`config.mk`:
```
export PLATFORM = ihp-sg13g2
export DESIGN_NAME = instr_sequencer
export DESIGN_NICKNAME = d
export VERILOG_FILES = /design/src/rtl/instr_sequencer.sv
export SDC_FILE = /design/constraint.sdc
export NUM_CORES = 1
export LEC_CHECK = 0
export ABC_AREA = 1
export BUFFER_PORTS_ARGS = -buffer_cell sg13g2_buf_4
export CAP_MARGIN = 20
export CORE_MARGIN = 24
export CORE_UTILIZATION = 50
export DETAILED_ROUTE_END_ITERATION = 8
export GPL_TIMING_DRIVEN = 0
export PLACE_DENSITY = 0.83
export SKIP_LAST_GASP = 1
export SLEW_MARGIN = 20
export SYNTH_ARGS = -nofsm -noshare
export SYNTH_HDL_FRONTEND = slang
export SYNTH_SLANG_ARGS = --single-unit
```
`constraint.sdc`:
```
create_clock -name clock -period 2.02 [get_ports clock]
set_clock_uncertainty 0.15 [all_clocks]
set_input_delay 0.101 -clock clock [delete_from_list [all_inputs] [get_ports clock]]
set_output_delay 0.101 -clock clock [all_outputs]
set_load 0.005 [all_outputs]
```
`src/rtl/instr_sequencer.sv`:
```
// Hardwired control unit: fetch (T0-T2), decode and execute T-states driving the CPU datapath strobes.
// Define SEQ_ICOUNT_EN to add the retired-instruction counter output instr_count.
module instr_sequencer #(
    parameter int MEM_TIMEOUT = 255,
    parameter int NUM_REGS    = 16
) (
    input  logic                clock,
    input  logic                clear,
    input  logic                run_i,
    input  logic                mem_ready,
    input  logic [31:0]         ir,
    output logic                PCout,
    output logic                IncPC,
    output logic                MARin,
    output logic                memRead,
    output logic                MDRin,
    output logic                MDRout,
    output logic                IRin,
    output logic                Yin,
    output logic                Zin,
    output logic                Zhighout,
    output logic                Zlowout,
    output logic                HIin,
    output logic                LOin,
    output logic [NUM_REGS-1:0] Rin,
    output logic [NUM_REGS-1:0] Rout,
    output logic [4:0]          alu_op,
    output logic                running,
    output logic                illegal,
    output logic                bus_error
`ifdef SEQ_ICOUNT_EN
    ,
    output logic [31:0]         instr_count
`endif
);

    localparam int CW = (MEM_TIMEOUT < 2) ? 1 : $clog2(MEM_TIMEOUT);

    localparam logic [4:0] OP_ADD  = 5'b00011;
    localparam logic [4:0] OP_SUB  = 5'b00100;
    localparam logic [4:0] OP_AND  = 5'b01010;
    localparam logic [4:0] OP_OR   = 5'b01011;
    localparam logic [4:0] OP_MUL  = 5'b01111;
    localparam logic [4:0] OP_DIV  = 5'b10000;
    localparam logic [4:0] OP_NEG  = 5'b10001;
    localparam logic [4:0] OP_NOT  = 5'b10010;
    localparam logic [4:0] OP_NOP  = 5'b11010;
    localparam logic [4:0] OP_HALT = 5'b11011;

    typedef enum logic [3:0] {
        IDLE, T0, T1, T2, T3, T4, T5, T6, HALTED
    } state_t;

    state_t        state, state_next;
    logic [CW-1:0] wait_cnt;
    logic          timeout_hit;

    logic [4:0] opcode;
    logic [3:0] ra, rb, rc;
    logic       is_alu, is_muldiv, is_unary, is_nop, is_halt;
    logic       unused_ir_bits;

    assign opcode = ir[31:27];
    assign ra     = ir[26:23];
    assign rb     = ir[22:19];
    assign rc     = ir[18:15];
    assign unused_ir_bits = ^ir[14:0];

    assign is_alu    = (opcode == OP_ADD) || (opcode == OP_SUB) ||
                       (opcode == OP_AND) || (opcode == OP_OR);
    assign is_muldiv = (opcode == OP_MUL) || (opcode == OP_DIV);
    assign is_unary  = (opcode == OP_NEG) || (opcode == OP_NOT);
    assign is_nop    = (opcode == OP_NOP);
    assign is_halt   = (opcode == OP_HALT);

    assign timeout_hit = (wait_cnt == CW'(MEM_TIMEOUT - 1));

    function automatic logic [NUM_REGS-1:0] reg_sel(input logic [3:0] idx);
        reg_sel = NUM_REGS'(1) << idx;
    endfunction

    always_ff @(posedge clock) begin
        if (!clear) begin
            state     <= IDLE;
            wait_cnt  <= '0;
            bus_error <= 1'b0;
        end else begin
            state <= state_next;
            // wait_cnt counts completed T1 cycles without mem_ready; zero on every T1 entry
            if (state == T1 && !mem_ready && !timeout_hit)
                wait_cnt <= wait_cnt + CW'(1);
            else
                wait_cnt <= '0;
            if (state == T1 && !mem_ready && timeout_hit)
                bus_error <= 1'b1;
        end
    end

`ifdef SEQ_ICOUNT_EN
    always_ff @(posedge clock) begin
        if (!clear)
            instr_count <= '0;
        else if (state_next == T0 && (state == T3 || state == T5 || state == T6))
            instr_count <= instr_count + 32'd1;
    end
`endif

    always_comb begin
        state_next = state;
        PCout      = 1'b0;
        IncPC      = 1'b0;
        MARin      = 1'b0;
        memRead    = 1'b0;
        MDRin      = 1'b0;
        MDRout     = 1'b0;
        IRin       = 1'b0;
        Yin        = 1'b0;
        Zin        = 1'b0;
        Zhighout   = 1'b0;
        Zlowout    = 1'b0;
        HIin       = 1'b0;
        LOin       = 1'b0;
        Rin        = '0;
        Rout       = '0;
        alu_op     = 5'b00000;
        illegal    = 1'b0;
        running    = 1'b0;

        case (state)
            IDLE: begin
                if (run_i)
                    state_next = T0;
            end
            T0: begin
                running    = 1'b1;
                PCout      = 1'b1;
                MARin      = 1'b1;
                IncPC      = 1'b1;
                state_next = T1;
            end
            T1: begin
                running = 1'b1;
                memRead = 1'b1;
                MDRin   = 1'b1;
                if (mem_ready)
                    state_next = T2;
                else if (timeout_hit)
                    state_next = HALTED;
            end
            T2: begin
                running    = 1'b1;
                MDRout     = 1'b1;
                IRin       = 1'b1;
                state_next = T3;
            end
            T3: begin
                running = 1'b1;
                if (is_alu || is_muldiv) begin
                    Rout       = reg_sel(rb);
                    Yin        = 1'b1;
                    state_next = T4;
                end else if (is_unary) begin
                    state_next = T4;
                end else if (is_nop) begin
                    state_next = T0;
                end else if (is_halt) begin
                    state_next = HALTED;
                end else begin
                    illegal    = 1'b1;
                    state_next = T0;
                end
            end
            T4: begin
                running = 1'b1;
                alu_op  = opcode;
                Zin     = 1'b1;
                // operand source differs: binary ops read Rc, unary Rb, MUL/DIV Ra
                if (is_alu)
                    Rout = reg_sel(rc);
                else if (is_unary)
                    Rout = reg_sel(rb);
                else if (is_muldiv)
                    Rout = reg_sel(ra);
                state_next = T5;
            end
            T5: begin
                running = 1'b1;
                Zlowout = 1'b1;
                if (is_muldiv) begin
                    LOin       = 1'b1;
                    state_next = T6;
                end else begin
                    Rin        = reg_sel(ra);
                    state_next = T0;
                end
            end
            T6: begin
                running    = 1'b1;
                Zhighout   = 1'b1;
                HIin       = 1'b1;
                state_next = T0;
            end
            HALTED: begin
                state_next = HALTED;
            end
            default: begin
                state_next = IDLE;
            end
        endcase
    end

endmodule

```
==> results.yml <==
grt:
  grt_antenna_before_repair: 0
  grt.total_usage_pct: 7.14
  grt_pass1_vias: 2133
  grt_max_degree: 9
  gr-total-overflow: 0
  grt_pass1_wl_um: 12800
worst_setup_path:
  cp_data_required_time_ps: 1770
  r2r_setup_slack_ps: 650
  path_max_fanout: 8
  cp-start-kind: "register"
  worstSetupPathType: "register to output pin"
  r2r_start: "state[1]$_SDFFE_PN0P_"
  cp.arrival_ps: 1520
  critPathCaptureType: "output pin"
  rr_endpoint: "wait_cnt[4]$_SDFF_PN0_"
  worstRegToRegCells: 7
synth:
  yosysWarnings: 1
  synth_cell_type_count: 27
  synth_seq_cells: 13
  avgSynthCellArea_um2: 10.4
  seq_area_frac_synth_pct: 21.7
  syn_inst: 282
  synth_area_um2: 2930
timing:
  fin_setup_tns_ps: 0
  relSlewSlack_pct: 89.0
  hold_viol: 0
  drv_slew: 0
  min_period_ps: 1770
  setup_viol: 0
  fmax_mhz: 566
  final.period_utilization_pct: 87.4
  drv_fanout: 0
  rsz0062_at_grt: "no"
  timing.hold.ws_ps: 13.7
  worst_pin_slew_ps: 275
cells_and_area:
  layout_common_cells: "72 x buf_4, 50 x nand2_1, 33 x inv_1, 32 x nor2_1, 28 x nor3_1"
  drive_gt1_share_pct: 24.9
  fin_area_um2: 4150
  syn_to_final_growth_pct: 41.6
  antennaDiodeCount: 0
  final_common_cell: "buf_4"
  fill_cells: 304
  fin_nets: 415
power:
  powerDensity_nw_per_um2: 191
  ir_drop_v: 0.00339
  p_total_uw: 791
  p_leak_uw: 0.108
routing:
  via_per_inst: 5.56
  wl_per_cell_um: 21.4
  routed_wirelength_um: 8110
  vias: 2103
  firstDrtPassIters: 4
  drc_errors: 0
  ant_nets: 0
  first_iter_violations: 248
clocking:
  cts_root_buffer: "buf_4"
  numCtsBuffers: 3
  clock-sinks: 13
  htreeDepth: 1
  cts_tree: "built"
  clockBufferDepth: 2
  clkLatencyLatePin_ps: 180
  clkTransAtPathRegs_ps: 50
  post_cts_resized: 0
worst_hold_path:
  hp-class: "input port to register"
  hold_depth: 4
  min_from: "mem_ready"
  whs_endpoint: "bus_error$_SDFFE_PN0P_"
placed_design:
  numPortBuffers: 68
  place_congestion: 0.546
  placed_cell_area_um2: 4080
  dp_hpwl_um: 7060
floorplan:
  rows: 19
  core_area_um2: 5480
  tapCellCount: 0
  die_h_um: 125
  die-area_um2: 15500
  initial_core_util_pct: 53.4
  die_w_um: 125
  io_pins: 89
status:
  outcome: "complete, no violations"
run:
  drv_cap: 0
==> critical path: stages (launching register included) <==
cell and delay, ps:
dfrbpq_1 230, inv_1 120, nor3_2 240, nand2b_1 110, nand2_2 100, buf_8 90
buf_1 140, nand4_1 130, nand2_1 70, buf_4 100
==> synth_stat cells (all sizes together) <==
cell type	instances	area, µm²
nand4	17	185
nor2	32	232
a221oi	1	14.5
nand3b	1	12.7
and2	1	9.07
nor4	5	54.4
nand2b	11	99.8
inv	37	210
buf	15	156
a21o	2	25.4
nor3	31	303
dfrbpq	13	637
nand2	55	417
a22oi	4	43.4
tiehi	1	7.26
nor2b	18	171
o21ai	12	109
a21oi	6	59.9
nand3	20	181
==> report_power, final <==
part	internal, µW	switching, µW	total [µW]
registers	377	17.5	395
clock network	56.3	55.6	112
logic	140	144	284
==> cell families after synthesis <==
group / count (synthesis) / share of synthesized area (%)
AO/OA/AOI/OAI: 25 / 8.61
buffers and inverters: 52 / 12.5
AND/OR/NAND/NOR: 191 / 56.9
other: 1 / 0.248
flip-flops: 13 / 21.7
==> through the flow <==
| step | util [%] | setup WS (ps) | instances |
|---|---|---|---|
| finish | 75.7 | 254 | 378 |
| global route | 75.7 | 94.4 | 378 |
| CTS | 75.7 | 270 | 378 |
| detailed placement | 74.5 | 476 | 373 |
| global placement | 73.0 | 650 | 362 |
| floorplan | - | 877 | 294 |
==> final cells by class <==
class	count	area [µm²]	share of cell area (%)
buffer	15	156	3.76
sequential	13	637	15.4
inverter	37	210	5.07
timing repair buffer	80	1080	26.1
tie	13	94.3	2.27
multi-input combinational	216	1920	46.2
clock inverter	1	5.44	0.131
clock buffer	3	43.5	1.05
==> per-layer routing <==
| metal | vias to the layer above | global-route usage, % | wire (µm) |
|---|---|---|---|
| Metal5 | - | 0 | 0 |
| Metal4 | 0 | 0 | 256 |
| Metal3 | 57 | 11.2 | 3720 |
| Metal2 | 926 | 18.1 | 4130 |
| Metal1 | 1120 | - | - |
==> state kept, by name (all words and copies together), names as in the netlist <==
name	count
wait_cnt	8
state	4
bus_error	1
==> worst max-delay path by stage <==
stage                                from        to  slack (ps)  cells past startpoint
finish              state[0]$_SDFFE_PN0P_   Rout[8]         250                      9
global route        state[0]$_SDFFE_PN0P_   Rout[4]          90                      9
CTS                 state[2]$_SDFFE_PN0P_   Rout[8]         270                     10
detailed placement                 ir[27]   Rout[8]         480                     13
global placement    state[2]$_SDFFE_PN0P_    Rin[4]         650                      9
floorplan           state[2]$_SDFFE_PN0P_  Rout[10]         880                      8
==> repair_timing <==
| action | 4_1_cts | 5_1_grt |
|---|---|---|
| hold buffers | 1 | 0 |
| endpoints found under the hold margin | 8 | 0 |
| setup buffers | 0 | 0 |
No activity file was read; power rests on OpenSTA's default activity.
